This run uses the ASAP7 PDK with modified .lib files. The gates' delay, capacitance and power values were changed, so the results differ from those of the original ASAP7. The other PDK files (.lef, .gds, wire RC) are unchanged.

### config.mk
export PLATFORM = asap7
export DESIGN_NAME = ram_loader_flat
export DESIGN_NICKNAME = d
export VERILOG_FILES = /design/src/rtl/ram_loader_if.sv /design/src/rtl/ram_loader.sv /design/src/flat_wrapper.sv
export SDC_FILE = /design/constraint.sdc
export NUM_CORES = 1
export LEC_CHECK = 0
export ABC_AREA = 1
export BC_NLDM_LIB_FILES = /design/modified/asap7sc7p5t_AO_RVT_FF_nldm_211120.lib /design/modified/asap7sc7p5t_INVBUF_RVT_FF_nldm_220122.lib /design/modified/asap7sc7p5t_OA_RVT_FF_nldm_211120.lib /design/modified/asap7sc7p5t_SIMPLE_RVT_FF_nldm_211120.lib /design/modified/asap7sc7p5t_SEQ_RVT_FF_nldm_220123.lib
export BUFFER_PORTS_ARGS = -buffer_cell BUFx2_ASAP7_75t_R
export CAP_MARGIN = 15
export CORE_ASPECT_RATIO = 0.8
export CORE_MARGIN = 3
export CORE_UTILIZATION = 30
export CORNER = BC
export DETAILED_ROUTE_END_ITERATION = 7
export GPL_TIMING_DRIVEN = 1
export REMOVE_ABC_BUFFERS = 1
export SLEW_MARGIN = 40
export SYNTH_ARGS = -nofsm -noshare
export SYNTH_HDL_FRONTEND = slang
export SYNTH_SLANG_ARGS = --single-unit
### constraint.sdc
# times in ps, capacitances in fF
create_clock -name clk -period 1030 [get_ports clk]
set_input_delay 103 -clock clk [delete_from_list [all_inputs] [get_ports clk]]
set_output_delay 103 -clock clk [all_outputs]
set_load 0.5 [all_outputs]
### src/rtl/ram_loader_if.sv
// ----------------------------------------------------------------------------
// ram_loader_if : source-stream, RAM-port and status bundle for ram_loader
// Revision      : 1.0
// ----------------------------------------------------------------------------
`default_nettype none

interface ram_loader_if;
  logic       start;
  logic [7:0] length;
  logic       in_valid;
  logic [7:0] in_data;
  logic       in_ready;
  logic       mem_write_enable;
  logic [7:0] mem_address;
  logic [7:0] mem_data_in;
  logic [7:0] mem_data_out;
  logic       busy;
  logic       done;
  logic [7:0] checksum;
  logic       error;

  // The loader itself.
  modport slave (
    input  start, length, in_valid, in_data, mem_data_out,
    output in_ready, mem_write_enable, mem_address, mem_data_in,
           busy, done, checksum, error
  );

  // Whoever drives the loader and models the RAM.
  modport master (
    output start, length, in_valid, in_data, mem_data_out,
    input  in_ready, mem_write_enable, mem_address, mem_data_in,
           busy, done, checksum, error
  );
endinterface

`default_nettype wire

### src/rtl/ram_loader.sv
// ----------------------------------------------------------------------------
// ram_loader : streams bytes into a RAM, then reads them back to verify a sum
// Revision   : 1.0
// ----------------------------------------------------------------------------
`default_nettype none

module ram_loader #(
  parameter logic [7:0] BASE_ADDR = 8'h00
) (
  input  wire          clk,
  input  wire          rst,
  ram_loader_if.slave  bus
);

  typedef enum logic [1:0] {
    S_IDLE   = 2'd0,
    S_LOAD   = 2'd1,
    S_VERIFY = 2'd2,
    S_DONE   = 2'd3
  } state_t;

  state_t     state_q, state_d;
  logic [7:0] len_q, len_d;
  logic [7:0] count_q, count_d;
  logic [7:0] checksum_q, checksum_d;
  logic [7:0] readsum_q, readsum_d;
  logic       error_q, error_d;
  logic       rd_pend_q, rd_pend_d;

  logic       w_in_ready;
  logic       w_we;
  logic [7:0] w_addr;
  logic [7:0] w_wdata;

  always_ff @(posedge clk or posedge rst) begin
    if (rst) begin
      state_q    <= S_IDLE;
      len_q      <= 8'h00;
      count_q    <= 8'h00;
      checksum_q <= 8'h00;
      readsum_q  <= 8'h00;
      error_q    <= 1'b0;
      rd_pend_q  <= 1'b0;
    end else begin
      state_q    <= state_d;
      len_q      <= len_d;
      count_q    <= count_d;
      checksum_q <= checksum_d;
      readsum_q  <= readsum_d;
      error_q    <= error_d;
      rd_pend_q  <= rd_pend_d;
    end
  end

  always_comb begin
    state_d    = state_q;
    len_d      = len_q;
    count_d    = count_q;
    checksum_d = checksum_q;
    readsum_d  = readsum_q;
    error_d    = error_q;
    rd_pend_d  = 1'b0;
    w_in_ready = 1'b0;
    w_we       = 1'b0;
    w_addr     = 8'h00;
    w_wdata    = 8'h00;

    case (state_q)
      S_IDLE: begin
        if (bus.start) begin
          len_d      = bus.length;
          count_d    = 8'h00;
          checksum_d = 8'h00;
          readsum_d  = 8'h00;
          error_d    = 1'b0;
          state_d    = (bus.length == 8'h00) ? S_DONE : S_LOAD;
        end
      end

      S_LOAD: begin
        w_in_ready = 1'b1;
        w_we       = bus.in_valid;
        w_addr     = BASE_ADDR + count_q;
        w_wdata    = bus.in_data;
        if (bus.in_valid) begin
          checksum_d = checksum_q + bus.in_data;
          if (count_q == len_q - 8'd1) begin
            count_d = 8'h00;
            state_d = S_VERIFY;
          end else begin
            count_d = count_q + 8'd1;
          end
        end
      end

      S_VERIFY: begin
        // Addresses go out while count < length; data returns one cycle later,
        // so the final cycle issues nothing and only captures the last byte.
        w_addr = BASE_ADDR + count_q;
        if (count_q != len_q) begin
          count_d   = count_q + 8'd1;
          rd_pend_d = 1'b1;
        end
        if (rd_pend_q) begin
          readsum_d = readsum_q + bus.mem_data_out;
        end
        if (count_q == len_q) begin
          error_d = (readsum_d != checksum_q);
          state_d = S_DONE;
        end
      end

      S_DONE: begin
        state_d = S_IDLE;
      end

      default: begin
        state_d = S_IDLE;
      end
    endcase
  end

  assign bus.in_ready         = w_in_ready;
  assign bus.mem_write_enable = w_we;
  assign bus.mem_address      = w_addr;
  assign bus.mem_data_in      = w_wdata;
  assign bus.busy             = (state_q != S_IDLE);
  assign bus.done             = (state_q == S_DONE);
  assign bus.checksum         = checksum_q;
  assign bus.error            = error_q;

endmodule

`default_nettype wire

### src/flat_wrapper.sv
// flat-port wrapper written by rule: the top's interface ports become plain ports
module ram_loader_flat 
#(
  parameter logic [7:0] BASE_ADDR = 8'h00
)
  (clk, rst, bus_start, bus_length, bus_in_valid, bus_in_data, bus_mem_data_out, bus_in_ready, bus_mem_write_enable, bus_mem_address, bus_mem_data_in, bus_busy, bus_done, bus_checksum, bus_error);
  ram_loader_if bus_i ();
  input  wire clk;
  input  wire rst;
  input wire logic [$bits(bus_i.start)-1:0] bus_start;
  input wire logic [$bits(bus_i.length)-1:0] bus_length;
  input wire logic [$bits(bus_i.in_valid)-1:0] bus_in_valid;
  input wire logic [$bits(bus_i.in_data)-1:0] bus_in_data;
  input wire logic [$bits(bus_i.mem_data_out)-1:0] bus_mem_data_out;
  output wire logic [$bits(bus_i.in_ready)-1:0] bus_in_ready;
  output wire logic [$bits(bus_i.mem_write_enable)-1:0] bus_mem_write_enable;
  output wire logic [$bits(bus_i.mem_address)-1:0] bus_mem_address;
  output wire logic [$bits(bus_i.mem_data_in)-1:0] bus_mem_data_in;
  output wire logic [$bits(bus_i.busy)-1:0] bus_busy;
  output wire logic [$bits(bus_i.done)-1:0] bus_done;
  output wire logic [$bits(bus_i.checksum)-1:0] bus_checksum;
  output wire logic [$bits(bus_i.error)-1:0] bus_error;
  assign bus_i.start = bus_start;
  assign bus_i.length = bus_length;
  assign bus_i.in_valid = bus_in_valid;
  assign bus_i.in_data = bus_in_data;
  assign bus_i.mem_data_out = bus_mem_data_out;
  assign bus_in_ready = bus_i.in_ready;
  assign bus_mem_write_enable = bus_i.mem_write_enable;
  assign bus_mem_address = bus_i.mem_address;
  assign bus_mem_data_in = bus_i.mem_data_in;
  assign bus_busy = bus_i.busy;
  assign bus_done = bus_i.done;
  assign bus_checksum = bus_i.checksum;
  assign bus_error = bus_i.error;
  ram_loader #(.BASE_ADDR(BASE_ADDR)) u_core (.clk(clk), .rst(rst), .bus(bus_i));
endmodule
### asap7_excerpts/config.mk
# Excerpt of asap7/config.mk
# A value set with ?= is a default, which the design's own settings replace.
export DONT_USE_CELLS          = *x1p*_ASAP7* *xp*_ASAP7*
export DONT_USE_CELLS          += SDF* ICG*
export MIN_ROUTING_LAYER       ?= M2
export MIN_CLK_ROUTING_LAYER   ?= M4
export MAX_ROUTING_LAYER       ?= M7
### asap7_excerpts/tech.lef
# Excerpt of asap7/lef/asap7_tech_1x_201209.lef
LAYER M1
  TYPE ROUTING ;
  DIRECTION VERTICAL ;
  PITCH 0.036 ;
  WIDTH 0.018 ;
END M1
LAYER M2
  TYPE ROUTING ;
  DIRECTION HORIZONTAL ;
  WIDTH 0.018 ;
  PITCH 0.045 0.036 ;
END M2
LAYER M3
  TYPE ROUTING ;
  DIRECTION VERTICAL ;
  PITCH 0.036 ;
  WIDTH 0.018 ;
END M3
LAYER M4
  TYPE ROUTING ;
  DIRECTION HORIZONTAL ;
  PITCH 0.048 ;
  WIDTH 0.024 ;
END M4
LAYER M5
  TYPE ROUTING ;
  DIRECTION VERTICAL ;
  PITCH 0.048 ;
  WIDTH 0.024 ;
END M5
LAYER M6
  TYPE ROUTING ;
  DIRECTION HORIZONTAL ;
  PITCH 0.064 ;
  WIDTH 0.032 ;
END M6
LAYER M7
  TYPE ROUTING ;
  DIRECTION VERTICAL ;
  PITCH 0.064 ;
  WIDTH 0.032 ;
  TYPE ROUTING ;
  DIRECTION VERTICAL ;
END M7
# Excerpt of asap7/lef/asap7sc7p5t_28_R_1x_220121a.lef
SITE asap7sc7p5t
  CLASS CORE ;
  SIZE 0.054 BY 0.270 ;
END asap7sc7p5t
### asap7_excerpts/setRC.tcl
# Excerpt of asap7/setRC.tcl
# Resistance in kohm and capacitance in fF, per um of wire. Final timing uses extracted values instead.
set_layer_rc -layer M2 -resistance 4.62311E-02 -capacitance 1.84542E-01
set_layer_rc -layer M3 -resistance 3.63251E-02 -capacitance 1.53955E-01
set_layer_rc -layer M4 -resistance 2.03083E-02 -capacitance 1.89434E-01
set_layer_rc -layer M5 -resistance 1.93005E-02 -capacitance 1.71593E-01
set_layer_rc -layer M6 -resistance 1.18619E-02 -capacitance 1.76146E-01
set_layer_rc -layer M7 -resistance 1.25311E-02 -capacitance 1.47030E-01
set_wire_rc -signal -resistance 3.23151E-02 -capacitance 1.73323E-01
set_wire_rc -clock -resistance 5.13971E-02 -capacitance 1.44549E-01
### asap7_excerpts/modified/cells.lib
/* modified .lib (not the original values) */
/* Excerpt of the modified library that the flow read. It holds, for a selection of cell families,
   the type with the most instances after synthesis of run 1. It also covers part of the worst setup
   path after synthesis of run 1. Some of that path's arcs have their delay table, with only the
   index points near the path's slews and loads. Of an arc's conditions, only those that set its
   delay on the path are kept. The other tables are samples, cut to their first index points. All
   files have the units and conditions of the first. Everything else is left out. */
/* /design/modified/asap7sc7p5t_AO_RVT_FF_nldm_211120.lib (modified) */
library (asap7sc7p5t_AO_RVT_FF_nldm_211120) {
  delay_model : table_lookup;
  capacitive_load_unit (1,ff);
  leakage_power_unit : "1pW";
  time_unit : "1ps";
  voltage_unit : "1V";
  nom_voltage : 0.77;
  lu_table_template (delay_template_7x7_x1) {
    variable_1 : input_net_transition;
    variable_2 : total_output_net_capacitance;
  }
  cell (AO21x1_ASAP7_75t_R) {
    area : 0.08748;
    leakage_power () {
      value : 54.13;
    }
    pin (Y) {
      direction : output;
      function : "(A1 * A2) + (B)";
      timing () {
        related_pin : "A2";
        timing_sense : positive_unate;
        timing_type : combinational;
        cell_rise (delay_template_7x7_x1) {
          index_1 ("5, 10, 20");
          index_2 ("0.72, 1.44");
          values ( \
            "17.7184, 20.9651", \
            "19.6954, 22.9376", \
            "22.7989, 26.1205" \
          );
        }
      }
    }
    pin (A1) {
      direction : input;
      capacitance : 0.551807;
    }
    pin (A2) {
      direction : input;
      capacitance : 0.564414;
    }
    pin (B) {
      direction : input;
      capacitance : 0.564672;
    }
  }
}
/* /design/modified/asap7sc7p5t_INVBUF_RVT_FF_nldm_220122.lib (modified) */
library (asap7sc7p5t_INVBUF_RVT_FF_nldm_211120) {
  lu_table_template (delay_template_7x7_x1) {
    variable_1 : input_net_transition;
    variable_2 : total_output_net_capacitance;
  }
  cell (BUFx3_ASAP7_75t_R) {
    area : 0.08748;
    leakage_power () {
      value : 63.9278;
    }
    pin (Y) {
      direction : output;
      function : "A";
      timing () {
        related_pin : "A";
        timing_sense : positive_unate;
        timing_type : combinational;
        cell_rise (delay_template_7x7_x1) {
          index_1 ("5, 10");
          index_2 ("1.44, 2.88, 5.76");
          values ( \
            "12.875, 14.7305, 17.947", \
            "14.5719, 16.4031, 19.6075" \
          );
        }
      }
    }
    pin (A) {
      direction : input;
      capacitance : 0.672708;
    }
  }
  cell (INVx1_ASAP7_75t_R) {
    area : 0.04374;
    leakage_power () {
      value : 30.6592;
    }
    pin (Y) {
      direction : output;
      function : "!A";
      timing () {
        related_pin : "A";
        timing_sense : negative_unate;
        timing_type : combinational;
        cell_rise (delay_template_7x7_x1) {
          index_1 ("5, 10");
          index_2 ("1.44, 2.88");
          values ( \
            "9.94776, 15.314", \
            "12.2814, 17.6235" \
          );
        }
      }
    }
    pin (A) {
      direction : input;
      capacitance : 0.758925;
    }
  }
}
/* /design/modified/asap7sc7p5t_OA_RVT_FF_nldm_211120.lib (modified) */
library (asap7sc7p5t_OA_RVT_FF_nldm_211120) {
  lu_table_template (delay_template_7x7_x1) {
    variable_1 : input_net_transition;
    variable_2 : total_output_net_capacitance;
  }
  cell (OA22x2_ASAP7_75t_R) {
    area : 0.1458;
    pin (Y) {
      direction : output;
      function : "(A1 * B1) + (A1 * B2) + (A2 * B1) + (A2 * B2)";
      timing () {
        related_pin : "A2";
        timing_sense : positive_unate;
        timing_type : combinational;
        when : "(!A1 * B1 * !B2)";
        cell_fall (delay_template_7x7_x1) {
          index_1 ("40, 80");
          index_2 ("1.44, 2.88, 5.76");
          values ( \
            "42.7743, 47.0603, 54.0317", \
            "53.7856, 58.3021, 65.5053" \
          );
        }
      }
    }
    pin (A1) {
      direction : input;
      capacitance : 0.616922;
    }
    pin (A2) {
      direction : input;
      capacitance : 0.656087;
    }
    pin (B1) {
      direction : input;
      capacitance : 0.568835;
    }
    pin (B2) {
      direction : input;
      capacitance : 0.624388;
    }
  }
  cell (OAI21x1_ASAP7_75t_R) {
    area : 0.11664;
    leakage_power () {
      value : 39.3771;
    }
    pin (Y) {
      direction : output;
      function : "(!A1 * !A2) + (!B)";
    }
    pin (A1) {
      direction : input;
      capacitance : 1.2516;
    }
    pin (A2) {
      direction : input;
      capacitance : 1.08971;
    }
    pin (B) {
      direction : input;
      capacitance : 1.39268;
    }
  }
}
/* /design/modified/asap7sc7p5t_SIMPLE_RVT_FF_nldm_211120.lib (modified) */
library (asap7sc7p5t_SIMPLE_RVT_FF_nldm_250407) {
  lu_table_template (delay_template_7x7) {
    variable_1 : input_net_transition;
    variable_2 : total_output_net_capacitance;
  }
  power_lut_template (power_template_7x7) {
    variable_1 : input_transition_time;
    variable_2 : total_output_net_capacitance;
  }
  cell (AND3x1_ASAP7_75t_R) {
    area : 0.08748;
    cell_leakage_power : 49.6514;
    leakage_power () {
      value : 49.6514;
    }
    pin (Y) {
      direction : output;
      function : "(A * B * C)";
      timing () {
        related_pin : "C";
        timing_sense : positive_unate;
        timing_type : combinational;
        cell_rise (delay_template_7x7) {
          index_1 ("40, 80");
          index_2 ("0.72, 1.44");
          values ( \
            "20.7297, 23.4116", \
            "23.4045, 26.1564" \
          );
        }
      }
    }
    pin (A) {
      direction : input;
      capacitance : 0.620656;
    }
    pin (B) {
      direction : input;
      capacitance : 0.581825;
    }
    pin (C) {
      direction : input;
      capacitance : 0.613146;
    }
  }
  cell (FAx1_ASAP7_75t_R) {
    area : 0.20412;
    cell_leakage_power : 75.6236;
    leakage_power () {
      value : 75.6236;
    }
    pin (CON) {
      direction : output;
      function : "(!A * !B) + (!A * !CI) + (!B * !CI)";
      timing () {
        related_pin : "CI";
        timing_sense : negative_unate;
        timing_type : combinational;
        when : "(!A * B)";
        cell_rise (delay_template_7x7) {
          index_1 ("20, 40, 80");
          index_2 ("0.72, 1.44, 2.88");
          values ( \
            "24.9948, 30.4017, 41.0122", \
            "32.0223, 38.597, 49.8386", \
            "41.4902, 50.1127, 64.6624" \
          );
        }
      }
    }
    pin (SN) {
      direction : output;
      function : "(A * B * !CI) + (A * !B * CI) + (!A * B * CI) + (!A * !B * !CI)";
    }
    pin (A) {
      direction : input;
      capacitance : 2.3702;
    }
    pin (B) {
      direction : input;
      capacitance : 2.6007;
    }
    pin (CI) {
      direction : input;
      capacitance : 1.9155;
    }
  }
  cell (NAND2x1_ASAP7_75t_R) {
    area : 0.08748;
    cell_leakage_power : 53.3066;
    leakage_power () {
      value : 53.3066;
    }
    pin (Y) {
      direction : output;
      function : "(!A) + (!B)";
      timing () {
        related_pin : "A";
        timing_sense : negative_unate;
        timing_type : combinational;
        cell_rise (delay_template_7x7) {
          index_1 ("5, 10");
          index_2 ("0.72, 1.44, 2.88");
          values ( \
            "6.51415, 8.19605, 11.4654", \
            "7.89094, 9.58289, 12.8745" \
          );
        }
      }
      internal_power () {
        related_pin : "B";
        rise_power (power_template_7x7) {
          index_1 ("5, 10, 20");
          index_2 ("0.72, 1.44");
          values ( \
            "0.186474, 0.203877", \
            "0.170076, 0.185174", \
            "0.164278, 0.17331" \
          );
        }
      }
    }
    pin (A) {
      direction : input;
      capacitance : 0.895553;
    }
    pin (B) {
      direction : input;
      capacitance : 0.896856;
    }
  }
  cell (NOR2x1_ASAP7_75t_R) {
    area : 0.08748;
    cell_leakage_power : 23.8539;
    leakage_power () {
      value : 23.8539;
    }
    pin (Y) {
      direction : output;
      function : "(!A * !B)";
      timing () {
        related_pin : "A";
        timing_sense : negative_unate;
        timing_type : combinational;
        cell_rise (delay_template_7x7) {
          index_1 ("5, 10");
          index_2 ("0.72, 1.44");
          values ( \
            "6.17799, 7.89804", \
            "7.28769, 9.06264" \
          );
        }
      }
      internal_power () {
        related_pin : "B";
        rise_power (power_template_7x7) {
          index_1 ("5, 10");
          index_2 ("0.72, 1.44, 2.88");
          values ( \
            "0.332183, 0.33986, 0.346034", \
            "0.323648, 0.330014, 0.338404" \
          );
        }
      }
    }
    pin (A) {
      direction : input;
      capacitance : 1.06765;
    }
    pin (B) {
      direction : input;
      capacitance : 1.08211;
    }
  }
  cell (OR4x1_ASAP7_75t_R) {
    area : 0.10206;
    cell_leakage_power : 36.8767;
    leakage_power () {
      value : 36.8767;
    }
    pin (Y) {
      direction : output;
      function : "(A) + (B) + (C) + (D)";
      timing () {
        related_pin : "A";
        timing_sense : positive_unate;
        timing_type : combinational;
        cell_rise (delay_template_7x7) {
          index_1 ("5, 10, 20");
          index_2 ("0.72, 1.44, 2.88");
          values ( \
            "15.6071, 18.8296, 24.873", \
            "17.8371, 21.0634, 27.1245", \
            "20.911, 24.2017, 30.3144" \
          );
        }
      }
    }
    pin (A) {
      direction : input;
      capacitance : 0.56496;
    }
    pin (B) {
      direction : input;
      capacitance : 0.527735;
    }
    pin (C) {
      direction : input;
      capacitance : 0.526607;
    }
    pin (D) {
      direction : input;
      capacitance : 0.542181;
    }
  }
  cell (TIEHIx1_ASAP7_75t_R) {
    area : 0.04374;
    cell_leakage_power : 0.484314;
    leakage_power () {
      value : 0.484314;
    }
    pin (H) {
      direction : output;
      function : "1";
    }
  }
  cell (XOR2x2_ASAP7_75t_R) {
    area : 0.16038;
    cell_leakage_power : 111.981;
    leakage_power () {
      value : 111.981;
    }
    pin (Y) {
      direction : output;
      function : "(A * !B) + (!A * B)";
      timing () {
        related_pin : "A";
        timing_sense : non_unate;
        timing_type : combinational;
        cell_rise (delay_template_7x7) {
          index_1 ("5, 10");
          index_2 ("1.44, 2.88");
          values ( \
            "23.2362, 25.8367", \
            "24.7122, 27.3169" \
          );
        }
      }
    }
    pin (A) {
      direction : input;
      capacitance : 0.896243;
    }
    pin (B) {
      direction : input;
      capacitance : 0.973566;
    }
  }
}
/* /design/modified/asap7sc7p5t_SEQ_RVT_FF_nldm_220123.lib (modified) */
library (asap7sc7p5t_SEQ_RVT_FF_nldm_220123) {
  lu_table_template (delay_template_7x7) {
    variable_1 : input_net_transition;
    variable_2 : total_output_net_capacitance;
  }
  power_lut_template (passive_power_template_7x1) {
    variable_1 : input_transition_time;
  }
  cell (DFFASRHQNx1_ASAP7_75t_R) {
    area : 0.37908;
    leakage_power () {
      value : 160.164;
    }
    pin (QN) {
      direction : output;
      function : "IQN";
      timing () {
        related_pin : "CLK";
        timing_sense : non_unate;
        timing_type : rising_edge;
        cell_rise (delay_template_7x7) {
          index_1 ("5, 10, 20");
          index_2 ("0.72, 1.44");
          values ( \
            "36.205, 39.6663", \
            "37.6898, 41.161", \
            "40.3435, 43.815" \
          );
        }
      }
    }
    pin (CLK) {
      direction : input;
      capacitance : 0.452837;
      internal_power () {
        when : "(!D * !RESETN * !SETN * !QN)";
        rise_power (passive_power_template_7x1) {
          index_1 ("5, 10, 20");
          values ( \
            "0.28098, 0.276914, 0.272976" \
          );
        }
      }
    }
    pin (D) {
      direction : input;
      capacitance : 0.561086;
    }
    pin (RESETN) {
      direction : input;
      capacitance : 0.722618;
    }
    pin (SETN) {
      direction : input;
      capacitance : 1.04801;
    }
    ff (IQN,IQNN) {
      clear : "!SETN";
      clocked_on : "CLK";
      next_state : "!D";
      preset : "!RESETN";
    }
  }
}
# results with the modified .lib
=== After elaboration in Yosys (flattened, before gate mapping) ===
Cells that the tools add are included.

* Register bits after elaboration: 36
* Bits of input ports: 28
* Output and inout bits: 29

* Add/sub/neg operators: 4
* Equal/unequal tests: 12
* Multiplexer cells: 25
* Reduce and logical (&&, ||, !) cells: 13

{| class="wikitable"
|+ Operator list
! operator !! number
|-
| two-way mux 8 bit || 9
|-
| case mux 8 bit (2 select lines) || 2
|-
| case mux 8 bit (3 select lines) || 1
|-
| adder 8 bit || 2
|-
| equality test 8 bit || 2
|-
| != test 8 bit || 2
|-
| two-way mux 2 bit || 5
|-
| adder 8 x 1 -> 8 bit, second input constant || 1
|-
| logical NOT 8 bit || 1
|-
| case mux 2 bit (4 select lines) || 1
|-
| AND reduction 4 bit || 2
|-
| subtractor 8 x 1 -> 8 bit, second input constant || 1
|-
| two-way mux 1 bit || 6
|-
| != test 2 x 1 -> 1 bit, second input constant || 3
|-
| AND reduction 3 bit || 2
|-
| nonzero test 2 bit || 3
|-
| equality test 2 bit, second input constant || 2
|-
| != test 2 bit, second input constant || 2
|-
| AND reduction 2 bit || 2
|-
| nonzero test 3 bit || 1
|-
| equality test 2 x 1 -> 1 bit, second input constant || 1
|-
| logical NOT 2 bit || 1
|-
| case mux 1 bit (2 select lines) || 1
|-
| OR reduction 2 bit || 1
|}

=== Logic depth before layout (Yosys ltp) ===
Gate-level depths: netlist of run 1.

* Word-level depth: 6
* Depth in mapped cells: 18
* Depth with buffers taken out: 18

=== Least setup slack after synthesis of run 1 ===
OpenSTA, ideal clock, no wires.

* Path kind: input to register
* Start: input port bus_in_data[1]
* End: register u_core.checksum_q[6], in the netlist u_core.bus.checksum[6]
* Library setup time: 14.7 ps
* Data arrival time: 406.1 ps
* Data required time: 1015.3 ps
* Setup slack: 609.2 ps
* Cell stages on the path: 10
* Path through: INVx1 > FAx1 > OA22x2 > AO22x1 > FAx1 > INVx1 > FAx1 > FAx1 > AND3x1 > AO21x1

* Cells in the longest elaborated chain, start to end: 3

{| class="wikitable"
|+ RTL lines
! element !! RTL line !! RTL
|-
| start: declaration || flat_wrapper.sv:13 || <nowiki>input wire logic [$bits(bus_i.in_data)-1:0] bus_in_data;</nowiki>
|-
| adder 8 bit || ram_loader.sv:86 || <nowiki>checksum_d = checksum_q + bus.in_data;</nowiki>
|-
| two-way mux 8 bit || ram_loader.sv:85 || <nowiki>if (bus.in_valid) begin</nowiki>
|-
| case mux 8 bit (2 select lines) || ram_loader.sv:68 || <nowiki>case (state_q)</nowiki>
|-
| end signal: assignment || ram_loader.sv:48 || <nowiki>checksum_q <= checksum_d;</nowiki>
|-
| end: declaration || ram_loader.sv:25 || <nowiki>logic [7:0] checksum_q, checksum_d;</nowiki>
|}

Every way passes these cells. The select of a mux whose other input is x is not followed.
A chain may end at the register's enable or synchronous reset.

=== Final worst setup path of run 1 ===
Same ends and word-level chain as after synthesis.

=== Use of the excerpt's cells after synthesis of run 1 ===
{| class="wikitable"
|+ Cells by type
! cell !! number !! area of all instances (um2)
|-
| NAND2x1 || 92 || 8.048
|-
| INVx1 || 46 || 2.012
|-
| NOR2x1 || 39 || 3.412
|-
| DFFASRHQNx1 || 36 || 13.647
|-
| XOR2x2 || 18 || 2.887
|-
| AO21x1 || 16 || 1.400
|-
| AND3x1 || 14 || 1.225
|-
| FAx1 || 6 || 1.225
|-
| OR4x1 || 5 || 0.510
|-
| OAI21x1 || 3 || 0.350
|-
| BUFx3 || 3 || 0.262
|-
| OA22x2 || 2 || 0.292
|-
| TIEHIx1 || 1 || 0.044
|-
| other types (19) || 78 || 10.250
|-
| total || 359 || 45.562
|}

=== Worst setup path after synthesis of run 1, arc by arc ===
OpenSTA, ideal clock, no wires.

* Path kind: input to register
* Arrival at the input port: 103.0 ps

{| class="wikitable"
|+ Arcs
! cell !! pins !! edges !! input transition (ps) !! load capacitance (fF) !! cell delay (ps)
|-
| INVx1 || A->Y || fall->rise || 0.0 || 2.60 || 11.9
|-
| FAx1 || B->CON || rise->fall || 22.9 || 3.14 || 38.1
|-
| OA22x2 || A2->Y || fall->fall || 55.7 || 0.39 || 43.9
|-
| AO22x1 || B1->Y || fall->fall || 11.8 || 1.92 || 33.7
|-
| FAx1 || CI->CON || fall->rise || 20.0 || 0.76 || 25.3
|-
| INVx1 || A->Y || rise->fall || 39.9 || 1.92 || 20.8
|-
| FAx1 || CI->CON || fall->rise || 25.7 || 1.91 || 36.3
|-
| FAx1 || CI->CON || rise->fall || 55.6 || 0.97 || 31.7
|-
| FAx1 || CON->SN || fall->rise || 42.1 || 0.61 || 22.6
|-
| AND3x1 || C->Y || rise->rise || 41.7 || 0.56 || 20.3
|-
| AO21x1 || A2->Y || rise->rise || 8.8 || 0.56 || 18.5
|}

* Data arrival time: 406.1 ps
* Data required time: 1015.3 ps
* Setup slack: 609.2 ps

# results with the modified .lib
==> metrics.csv, run 1 <==
stage,metric,value,unit
run_status,status,finished clean,
yosys,synth_area,45.6,um2
yosys,synthTopCellsByArea,"DFFASRHQNx1 30%, NAND2x1 18%, NOR2x1 7.5%",
setup_path,setup.worst_path.start,bus_in_data[1],
detailed_routing,post_drt_via_cell_ratio,6.04,
die,io_pins,57,
yosys,synth_cell_type_count,32,
detailed_routing,wl_m4,117,um
min_path,min_from,u_core.bus.checksum[4]$_DFFE_PP0P_,
setup_path,critPathCaptureType,flip-flop,
global_routing,grt_pass1_vias,3118,
global_routing,grt_overflow,0,
timing,drv_slew,0,
die,die_area,337,um2
setup_path,r2r_start,u_core.bus.checksum[0]$_DFFE_PP0P_,
layout,area_growth,18.0,%
clock_network,ctsHoldBuffers,0,
timing,skew,2.70,ps
clock_network,clock_tree.buffer_depth,2,
global_routing,grt_pass1_wl,1.59,mm
timing,worst_pin_slew,95.9,ps
timing,slew_headroom,70.0,%
yosys,synthCells,359,
setup_path,start_kind,input port,
power,irDropWorstVdd,1.16,mV
detailed_routing,drc,0,
timing,fmax,2400,MHz
clock_network,cts.clk_slew.worst_paths,18,ps
clock_network,root_buffer,BUFx4,
power,cellPowerDensity,6120,nW/um2
power,p_leak,0.0206,uW
clock_network,htree_levels,2,
die,num_rows,39,
yosys,synth_commonest_cells,"92 x NAND2x1, 46 x INVx1, 39 x NOR2x1, 36 x DFFASRHQNx1, 21 x NAND3x1",
layout,drive_gt1_share,26.4,%
yosys,synth.most_common_cell,NAND2x1,
setup_path,path_cells,BUFx2 -> INVx1 -> FAx1 -> OA22x2 -> AO22x1 -> FAx1 -> INVx1 -> FAx1 -> FAx1 -> AND3x1 -> AO21x1,
die,die_x,19.8,um
timing,tns,0,ps
clock_network,cts_resized,0,
global_routing,grt_max_degree,37,
setup_path,cp_top_family,adder cells,
placed_design,port_buffers,56,
detailed_routing,wl_m3,486,um
setup_path,worstSetupPathType,in -> reg,
setup_path,required,1063,ps
detailed_routing,drt-total-wl,1.04,mm
timing,fin_crit_sh,40.5,%
placed_design,placed_cell_area,52.9,um2
detailed_routing,dr.first_iter.drc_count,25,
detailed_routing,wl_per_cell,1.96,um
timing,setup_viol,0,
detailed_routing,drt.antenna.violating_nets,0,
setup_path,max_stage_delay,58,ps
detailed_routing,m2Wirelength,375,um
yosys,yosysWarningCount,1,
clock_network,insertion_delay,46,ps
setup_path,cpMaxStageDelayCell,FAx1,
timing,grt_setup_unrepaired,false,
setup_path,cp_max_fo,3,
detailed_routing,via_count,3196,
setup_path,cp.arrival,450,ps
yosys,ys_seq_area_share,30.0,%
detailed_routing,drt_first_pass_iters,4,
yosys,async_flop_share,100,%
yosys,yosys.area.top_type,DFFASRHQNx1,
clock_network,cts_tree,built,
flow_run,maxCapViolations,0,
setup_path,path_buf_inv,3,
clock_network,cts.sinks,36,
yosys,ys.flop_type,DFFASRHQNx1,
yosys,postSynthAreaPerCell,0.127,um2
timing,period_minus_slack,417,ps
clock_network,post-cts-setup-buffers,0,
timing,holdWs,47.1,ps
setup_path,crit_path_frequent_cell,FAx1,
global_routing,track_usage,3.73,%
die,die_h,17.0,um
die,core_area,144,um2
placed_design,dp_hpwl,868,um
layout,final_area,53.8,um2
min_path,hold_class,reg -> reg,
power,finalPower,329,uW
yosys,synth_top_area_share,30.0,%
timing,hold_violations,0,
yosys,ys_seq_elements,36,
clock_network,cts_buffers,5,
layout,insertedDiodeCount,0,
die,initial_core_util,31.5,%
layout,finalNetCount,485,
placed_design,place_congestion,0.527,
## layer usage
metal,part of all wire [%],track usage (%)
M7,0,0
M6,0,0
M5,5.6,1.43
M4,11,2.04
M3,47,7.15
M2,36,7.64
## state kept, by name, indices dropped and copies added, names as in the netlist
name	cells
u_core.bus.checksum	8
u_core.count_q	8
u_core.len_q	8
u_core.readsum_q	8
u_core.state_q	2
u_core.bus.error	1
u_core.rd_pend_q	1
## cell families after synthesis
logic type,count (synthesis),share of synthesized area [%]
buffers and inverters,58,6.56
AND/OR/NAND/NOR,193,41.8
AO/OA/AOI/OAI,34,8.00
adder cells (fa/ha/maj),6,2.69
other,1,0.0960
flip-flops,36,30.0
XOR/XNOR,31,10.9
## power by group
part | switching, uW | internal (uW) | total, uW
Sequential | 26.1 | 57.1 | 83.2
Clock | 16.9 | 17.8 | 34.7
Combinational | 120 | 90.6 | 211
Total | 163 | 166 | 329
## final timing paths
check / end / slack [ps] / cells past startpoint
min in group asynchronous: u_core.bus.checksum[1]$_DFFE_PP0P_ / 89 / 3
setup / recovery: u_core.bus.checksum[6]$_DFFE_PP0P_ / 613 / 11
hold / removal: u_core.bus.checksum[4]$_DFFE_PP0P_ / 47 / 1
hold reg to reg: u_core.bus.checksum[4]$_DFFE_PP0P_ / 47 / 1
setup reg to reg: u_core.bus.checksum[6]$_DFFE_PP0P_ / 625 / 11
max in group asynchronous: u_core.len_q[4]$_DFFE_PP0P_ / 921 / 3
## stage by stage
step	setup WS, ps	instances	utilization (%)
after CTS	615	529	37.2
after floorplan	609	387	-
after global placement	578	522	36.7
after detailed placement	567	522	36.7
final	613	529	37.2
after global routing	604	529	37.2
## final cells by class
cell class	instances	area, um2
fillers	751	90.7
multi-input cells	264	28.9
flip-flops and latches	36	13.6
repair buffers	57	4.17
inverters	51	2.39
well taps	78	2.27
tie cells	36	1.57
clock buffers	7	0.816
## layout by cell type, fill, tap and decap left out
| cell type | synthesis | layout |
|---|---|---|
| OAI21x1 | 3 | 3 |
| INVx6 | 1 | 1 |
| INVx1 | 46 | 46 |
| NAND3x2 | 1 | 1 |
| AND2x2 | 11 | 11 |
| FAx1 | 6 | 6 |
| OR3x1 | 1 | 1 |
| OR2x2 | 2 | 2 |
| BUFx4 | 0 | 5 |
| AOI21x1 | 1 | 1 |
| BUFx2 | 3 | 57 |
| AND3x1 | 14 | 14 |
| OA22x2 | 2 | 2 |
| AO32x1 | 6 | 6 |
| XNOR2x2 | 12 | 12 |
| NAND3x1 | 21 | 21 |
| INVx4 | 1 | 1 |
| AO22x1 | 6 | 6 |
| NAND2x1 | 92 | 92 |
| TIEHIx1 | 1 | 36 |
| BUFx12 | 0 | 1 |
| AND4x1 | 2 | 2 |
| AO21x1 | 16 | 16 |
| NAND2x2 | 1 | 1 |
| BUFx3 | 3 | 1 |
| NOR2x1 | 39 | 39 |
| XOR2x2 | 18 | 18 |
| INVx2 | 3 | 3 |
| OR4x1 | 5 | 5 |
| NOR3x1 | 1 | 1 |
| NOR2x2 | 3 | 3 |
| XOR2x1 | 1 | 1 |
| DFFASRHQNx1 | 36 | 36 |
Note: power is estimated with default switching activity, not from simulation.
==> inputs of run 2 (changes only) <==
ABC_AREA = 0   (was 1)
clock period = 350 ps   (was 1030 ps; I/O delays follow)
# results with the modified .lib
==> run 2 against run 1 <==
Against the previous run:
- the run now ends with setup timing unresolved
- sequential power grew to 2.7 times the previous value
- global-route usage is 0.33 points higher
- final cell count is 1.1% higher
- cell area is 3.9% higher
- first-iteration DRC count grew to 3.8 times the previous value
- sequential share of layout area is 0.95 points lower
- clock skew is 0.11 ps higher
==> metrics.csv, run 2 <==
stage,metric,value,unit,change
placed_design,port_buffers,56,,unchanged
clock_network,cts_buffers,5,,unchanged
yosys,ys.flop_type,DFFASRHQNx1,,
setup_path,critPathCaptureType,flip-flop,,
placed_design,placed_cell_area,54.7,um2,+3.3%
placed_design,dp_hpwl,1.00,mm,+15%
timing,holdWs,13.9,ps,-33.2 ps
clock_network,clock_tree.buffer_depth,2,,unchanged
setup_path,start_kind,flip-flop,,
yosys,synthCells,356,,-0.84%
detailed_routing,drc,0,,unchanged
timing,slew_headroom,71.4,%,+1.4 points
yosys,ys_seq_elements,36,,unchanged
yosys,synthTopCellsByArea,"DFFASRHQNx1 29%, XNOR2x2 7.9%, AO21x1 5.2%",,
layout,insertedDiodeCount,0,,unchanged
timing,hold_violations,0,,unchanged
detailed_routing,post_drt_via_cell_ratio,6.98,,+15%
yosys,synth.most_common_cell,INVx1,,
die,die_area,343,um2,+2.0%
die,num_rows,40,,+2.6%
layout,finalNetCount,489,,+0.82%
detailed_routing,drt_first_pass_iters,3,,-1
yosys,synth_comb_area_leader,simple AND/OR/NAND/NOR gates,,
power,cellPowerDensity,16900,nW/um2,+180%
yosys,synth_top_area_share,29.1,%,-0.86 points
run_status,violations,setup timing,,
clock_network,cts.clk_slew.worst_paths,18,ps,about the same
yosys,synth_area,46.9,um2,+2.9%
clock_network,htree_levels,2,,unchanged
setup_path,worstSetupPathType,reg -> reg,,
timing,worst_pin_slew,91.5,ps,-4.40 ps
clock_network,cts_tree,built,,
die,core_area,150,um2,+4.2%
detailed_routing,dr.first_iter.drc_count,96,,+280%
timing,fin_crit_sh,113,%,
yosys,synth_xor_xnor_area_share,10.6,%,-0.34 points
min_path,hold_class,in -> reg,,
timing,fin_ws,-44.3,ps,-657 ps
timing,tns,-44.3,ps,-44.3 ps
global_routing,grt_pass1_vias,3307,,+6.1%
yosys,synth_cell_type_count,42,,+31%
layout,layout_commonest_cell,BUFx2,,
flow_run,maxCapViolations,0,,unchanged
detailed_routing,drt-total-wl,1.22,mm,+18%
layout,final_area,55.9,um2,+3.9%
layout,final_cell_mix,"56 x BUFx2, 36 x DFFASRHQNx1, 36 x TIEHIx1, 35 x INVx1, 28 x AO21x1",,
yosys,synth-compound-area-share,22.7,%,+15 points
power,p_leak,0.0203,uW,-1.4%
timing,grt_setup_unrepaired,true,,
layout,area_growth,19.1,%,
yosys,ys_seq_area_share,29.1,%,-0.86 points
power,irDropWorstVdd,3.77,mV,+230%
global_routing,grt_pass1_wl,1.80,mm,+13%
clock_network,insertion_delay,46,ps,about the same
detailed_routing,drt.antenna.violating_nets,0,,unchanged
detailed_routing,wl_per_cell,2.28,um,+16%
setup_path,cp_max_fo,2,,-1
timing,skew,2.81,ps,+0.114 ps
die,initial_core_util,31.2,%,-0.37 points
die,io_pins,57,,unchanged
setup_path,cp.arrival,427,ps,-24 ps
yosys,yosysWarningCount,1,,unchanged
yosys,yosys.area.top_type,DFFASRHQNx1,,
die,die_x,20.0,um,+1.0%
clock_network,cts.sinks,36,,unchanged
layout,drive_gt1_share,38.9,%,+13 points
detailed_routing,via_count,3732,,+17%
placed_design,place_congestion,0.549,,+4.1%
yosys,synth_fa_ha_area_share,3.73,%,+1.0 points
setup_path,required,382,ps,-681 ps
yosys,postSynthAreaPerCell,0.132,um2,+3.8%
global_routing,grt_max_degree,37,,unchanged
yosys,async_flop_share,100,%,unchanged
global_routing,track_usage,4.05,%,+0.33 points
timing,period_minus_slack,394,ps,
timing,drv_slew,0,,unchanged
clock_network,root_buffer,BUFx4,,
power,finalPower,944,uW,+190%
yosys,synth_commonest_cells,"37 x INVx1, 36 x DFFASRHQNx1, 28 x AO21x1, 25 x NAND2x1, 23 x XNOR2x2",,
yosys,yosys.area_share.simple,26.3,%,-15 points
timing,fmax,2540,MHz,
run_status,status,"complete, but fails checks",,
timing,setup_viol,1,,+1
global_routing,grt_overflow,0,,unchanged
die,die_h,17.2,um,+0.95%
-- run 2: cell types whose count changed in the layout (fill, tap and decap cells not counted), moves of 7 or more --
cell     previous run  this run
OA21x2              0        14
OR3x1               1        11
NAND3x1            21         4
XNOR2x2            12        23
INVx1              46        35
NAND2x1            92        25
XOR2x2             18         8
AND2x2             11        18
BUFx3               1        19
NOR2x1             39        21
AO21x1             16        28
-- run 2: kinds of logic after synthesis --
group,after synthesis
AND/OR/NAND/NOR,131
AO/OA/AOI/OAI,87
buffers and inverters,60
flip-flops,36
XOR/XNOR,31
adder cells (fa/ha/maj),10
other,1
-- run 2: timing repair --
action	4_1_cts	5_1_grt
cloned	0	0
hold endpoints to repair	0	0
setup endpoints to repair	2	3
setup buffers	2	1
pin swaps	4	6
hold buffers	0	0
gates resized for setup	1	1
-- run 2: report_power, final --
part | switching (uW) | internal, uW | leakage (uW)
Clock | 48.5 | 54.9 | 0.000336
Combinational | 328 | 286 | 0.0167
Sequential | 64.1 | 162 | 0.00328
-- run 2: path summary, 6_finish.rpt --
check | start | end | cells after the start | slack [ps]
setup / recovery | u_core.bus.checksum[0]$_DFFE_PP0P_ | u_core.bus.checksum[7]$_DFFE_PP0P_ | 14 | -44
hold / removal | bus_length[6] | u_core.len_q[6]$_DFFE_PP0P_ | 2 | 14
setup reg to reg | u_core.bus.checksum[0]$_DFFE_PP0P_ | u_core.bus.checksum[7]$_DFFE_PP0P_ | 14 | -44
hold reg to reg | u_core.readsum_q[7]$_DFFE_PP0P_ | u_core.readsum_q[7]$_DFFE_PP0P_ | 1 | 50
max in group asynchronous | rst | u_core.bus.checksum[3]$_DFFE_PP0P_ | 3 | 305
min in group asynchronous | rst | u_core.readsum_q[2]$_DFFE_PP0P_ | 3 | 20
-- run 2: per-stage QoR --
stage | utilization [%] | cells | setup slack (ps)
2_1_floorplan | - | 373 | -51.9
4_1_cts | 37.1 | 534 | -52.6
3_5_place_dp | 36.4 | 525 | -59.9
6_report | 37.1 | 535 | -44.3
3_3_place_gp | 36.4 | 525 | -56.0
5_1_grt | 37.1 | 535 | -59.1
-- run 2: layout make-up --
class	instances	area, um2
fillers	786	94.6
multi-input cells	259	29.7
tie cells	36	1.57
inverters	42	1.97
clock buffers	7	0.860
well taps	80	2.33
repair buffers	75	5.74
flip-flops and latches	36	13.6
-- run 2: worst max-delay path: stages (launching register included) --
cell and delay [ps]:
DFFASRHQNx1 46, INVx2 11, NAND2x1 13, FAx1 27, MAJx2 38, MAJx2 31, FAx1 23, INVx1 21
FAx1 41, FAx1 28, XOR2x2 27, AND3x1 14, OR3x1 32, INVx1 10, AO21x1 17
-- run 2: metal layers --
metal | global-route usage [%] | routed length [um] | vias up
M1 | - | - | 1389
M7 | 0 | 0 | -
M5 | 1.26 | 51 | 0
M3 | 7.15 | 515 | 216
M4 | 2.02 | 144 | 38
M2 | 9.41 | 511 | 2089
M6 | 0 | 0 | 0
==> inputs of run 3 (changes only) <==
ABC_AREA = 1   (was 0)
CORE_ASPECT_RATIO = 1.25   (was 0.8)
clock period = 336 ps   (was 350 ps; I/O delays follow)
# results with the modified .lib
==> run 3 against run 2 <==
Against the previous run:
- the flow still finishes with violations (setup timing)
- fmax rose by 6.3%
- worst hold slack got worse by 5.5 ps
- non-clock buffer count fell by 8
- first-iteration DRC count fell by 48%
- routed wire length fell by 14%
- final cell count rose by 4.9%
- core utilization rose by 0.32 points
- sequential share of layout area rose by 0.20 points
- cell area fell by 0.81%
- register-to-register slack improved by 9 ps
- power rose by 10%
- critical path type unchanged
- critical endpoint is now u_core.bus.checksum[6]$_DFFE_PP0P_
- largest cell class unchanged
==> metrics.csv, run 3 (same netlist as run 1, synthesis figures left out) <==
stage,metric,value,unit,change
die,die_x,17.0,um,-15%
power,irDropWorstVdd,4.78,mV,+27%
detailed_routing,drt_first_pass_iters,4,,+1
detailed_routing,drt.antenna.violating_nets,0,,unchanged
global_routing,grt_pass1_vias,3228,,-2.4%
detailed_routing,wl_per_cell,1.87,um,-18%
placed_design,dp_hpwl,902,um,-10%
die,die_h,19.8,um,+15%
clock_network,root_buffer,BUFx4,,
timing,fin_crit_sh,110,%,-2.3 points
setup_path,path_cells,INVx2 -> NAND2x2 -> FAx1 -> OA22x2 -> AO22x2 -> FAx1 -> INVx1 -> FAx1 -> FAx1 -> AND3x1 -> AO21x1,,
detailed_routing,via_count,3237,,-13%
setup_path,max_stage_delay,53,ps,+7 ps
clock_network,cts_buffers,5,,unchanged
setup_path,cpMaxStageDelayCell,FAx1,,
flow_run,maxCapViolations,0,,unchanged
power,p_leak,0.0212,uW,+4.1%
setup_path,cp_max_fo,3,,+1
layout,area_growth,21.6,%,
clock_network,cts_tree,built,,
timing,grt_setup_unrepaired,true,,
layout,layout_commonest_cell,NAND2x1,,
die,num_rows,50,,+25%
layout,final_cell_mix,"91 x NAND2x1, 56 x BUFx2, 45 x INVx1, 39 x NOR2x1",,
timing,drv_slew,0,,unchanged
timing,fin_ws,-34.9,ps,+9.42 ps
die,initial_core_util,30.8,%,-0.38 points
detailed_routing,m2Wirelength,347,um,-32%
detailed_routing,wl_m3,517,um,+0.39%
setup_path,cp_top_family,adder cells,,
global_routing,grt_pass1_wl,1.64,mm,-9.2%
power,cellPowerDensity,18700,nW/um2,+11%
timing,fmax,2700,MHz,+6.3%
layout,final_area,55.4,um2,-0.81%
timing,slew_headroom,54.2,%,-17 points
layout,drive_gt1_share,28.6,%,-10 points
timing,setup_viol,3,,+2
clock_network,insertion_delay,45,ps,about the same
global_routing,grt_max_degree,21,,-43%
timing,skew,2.14,ps,-0.667 ps
detailed_routing,dr.first_iter.drc_count,50,,-48%
timing,holdWs,8.34,ps,-5.55 ps
run_status,violations,setup timing,,
placed_design,place_congestion,0.570,,+3.9%
setup_path,start_kind,flip-flop,,
placed_design,port_buffers,56,,unchanged
clock_network,cts.clk_slew.worst_paths,17,ps,about the same
clock_network,htree_levels,2,,unchanged
setup_path,crit_path_frequent_cell,FAx1,,
setup_path,required,369,ps,-14 ps
global_routing,track_usage,3.80,%,-0.25 points
layout,num-fill-cells,766,,-2.5%
detailed_routing,post_drt_via_cell_ratio,5.77,,-17%
layout,seq_area,13.6,um2,unchanged
run_status,status,"complete, but fails checks",,
setup_path,critPathCaptureType,flip-flop,,
setup_path,cp.arrival,403,ps,-23 ps
layout,multi_input_area,29.0,um2,-2.6%
setup_path,worstSetupPathType,reg -> reg,,
timing,worst_pin_slew,146,ps,+54.9 ps
clock_network,clock_tree.buffer_depth,2,,unchanged
layout,finalNetCount,495,,+1.2%
die,core_area,148,um2,-1.6%
layout,insertedDiodeCount,0,,unchanged
die,die_area,337,um2,-1.9%
setup_path,path_buf_inv,2,,-1
global_routing,grt_overflow,0,,unchanged
clock_network,cts.sinks,36,,unchanged
detailed_routing,drc,0,,unchanged
timing,tns,-92.8,ps,-48.5 ps
detailed_routing,wl_m4,133,um,-7.6%
min_path,hold_class,in -> reg,,
placed_design,placed_cell_area,54.4,um2,-0.61%
timing,hold_violations,0,,unchanged
timing,period_minus_slack,371,ps,-23.4 ps
detailed_routing,drt-total-wl,1.05,mm,-14%
die,io_pins,57,,unchanged
-- run 3: changes by cell type in the layout (fill, tap and decap cells not counted), moves of 8 or more --
cell | before | now
NAND2x1 | 25 | 91
NOR2x1 | 21 | 39
NAND3x1 | 4 | 21
OA21x2 | 14 | 0
AO21x1 | 28 | 16
XNOR2x2 | 23 | 12
INVx1 | 35 | 45
OR3x1 | 11 | 1
XOR2x2 | 8 | 18
BUFx3 | 19 | 11
-- run 3: area by class of cell --
cell class | count | share of cell area (%)
Tie cell | 36 | 2.84
Clock buffer | 7 | 1.55
Tap cell | 100 | 5.26
Sequential cell | 36 | 24.6
Multi-Input combinational cell | 264 | 52.3
Timing Repair Buffer | 67 | 9.11
Inverter | 51 | 4.34
-- run 3: layer usage --
metal | part of all wire (%) | track usage [%]
M7 | 0 | 0
M6 | 0 | 0
M5 | 4.9 | 1.15
M4 | 13 | 2.22
M3 | 49 | 7.92
M2 | 33 | 7.19
-- run 3: final timing paths --
path / slack, ps / cells past startpoint / to / from
setup / recovery: -35 / 11 / u_core.bus.checksum[6]$_DFFE_PP0P_ / u_core.bus.checksum[0]$_DFFE_PP0P_
hold / removal: 8 / 2 / u_core.len_q[2]$_DFFE_PP0P_ / bus_length[2]
setup reg to reg: -35 / 11 / u_core.bus.checksum[6]$_DFFE_PP0P_ / u_core.bus.checksum[0]$_DFFE_PP0P_
hold reg to reg: 47 / 1 / u_core.bus.checksum[4]$_DFFE_PP0P_ / u_core.bus.checksum[4]$_DFFE_PP0P_
max in group asynchronous: 229 / 3 / u_core.len_q[5]$_DFFE_PP0P_ / rst
min in group asynchronous: 25 / 2 / u_core.bus.checksum[1]$_DFFE_PP0P_ / rst
-- run 3: metrics by stage --
step / std cells / worst slack (ps) / util (%) / power [uW]
after floorplan: 387 / -35.3 / - / 788
after global placement: 553 / -48.3 / 36.7 / 926
after detailed placement: 553 / -54.3 / 36.7 / 934
after CTS: 561 / -37.6 / 37.4 / 1050
after global routing: 561 / -41.7 / 37.4 / 1090
final: 561 / -34.9 / 37.4 / 1040
-- run 3: worst reg2reg max path: stages, from the launching register on --
cell and delay [ps]:
DFFASRHQNx1 47, INVx2 14, NAND2x2 13, FAx1 27, OA22x2 38, AO22x2 32, FAx1 27, INVx1 22
FAx1 44, FAx1 54, AND3x1 22, AO21x1 20
-- run 3: repair_timing --
item,4_1_cts,5_1_grt
pin swaps,9,2
resized for setup,3,0
setup buffers,1,0
hold buffers,0,0
endpoints found under the setup margin,3,3
-- run 3: power breakdown --
group / leakage (uW) / internal [uW] / switching [uW] / total, uW
Combinational: 0.0176 / 298 / 390 / 688
Clock: 0.000336 / 57.2 / 49.9 / 107
Sequential: 0.00322 / 175 / 68.1 / 243
Total: 0.0212 / 530 / 508 / 1040
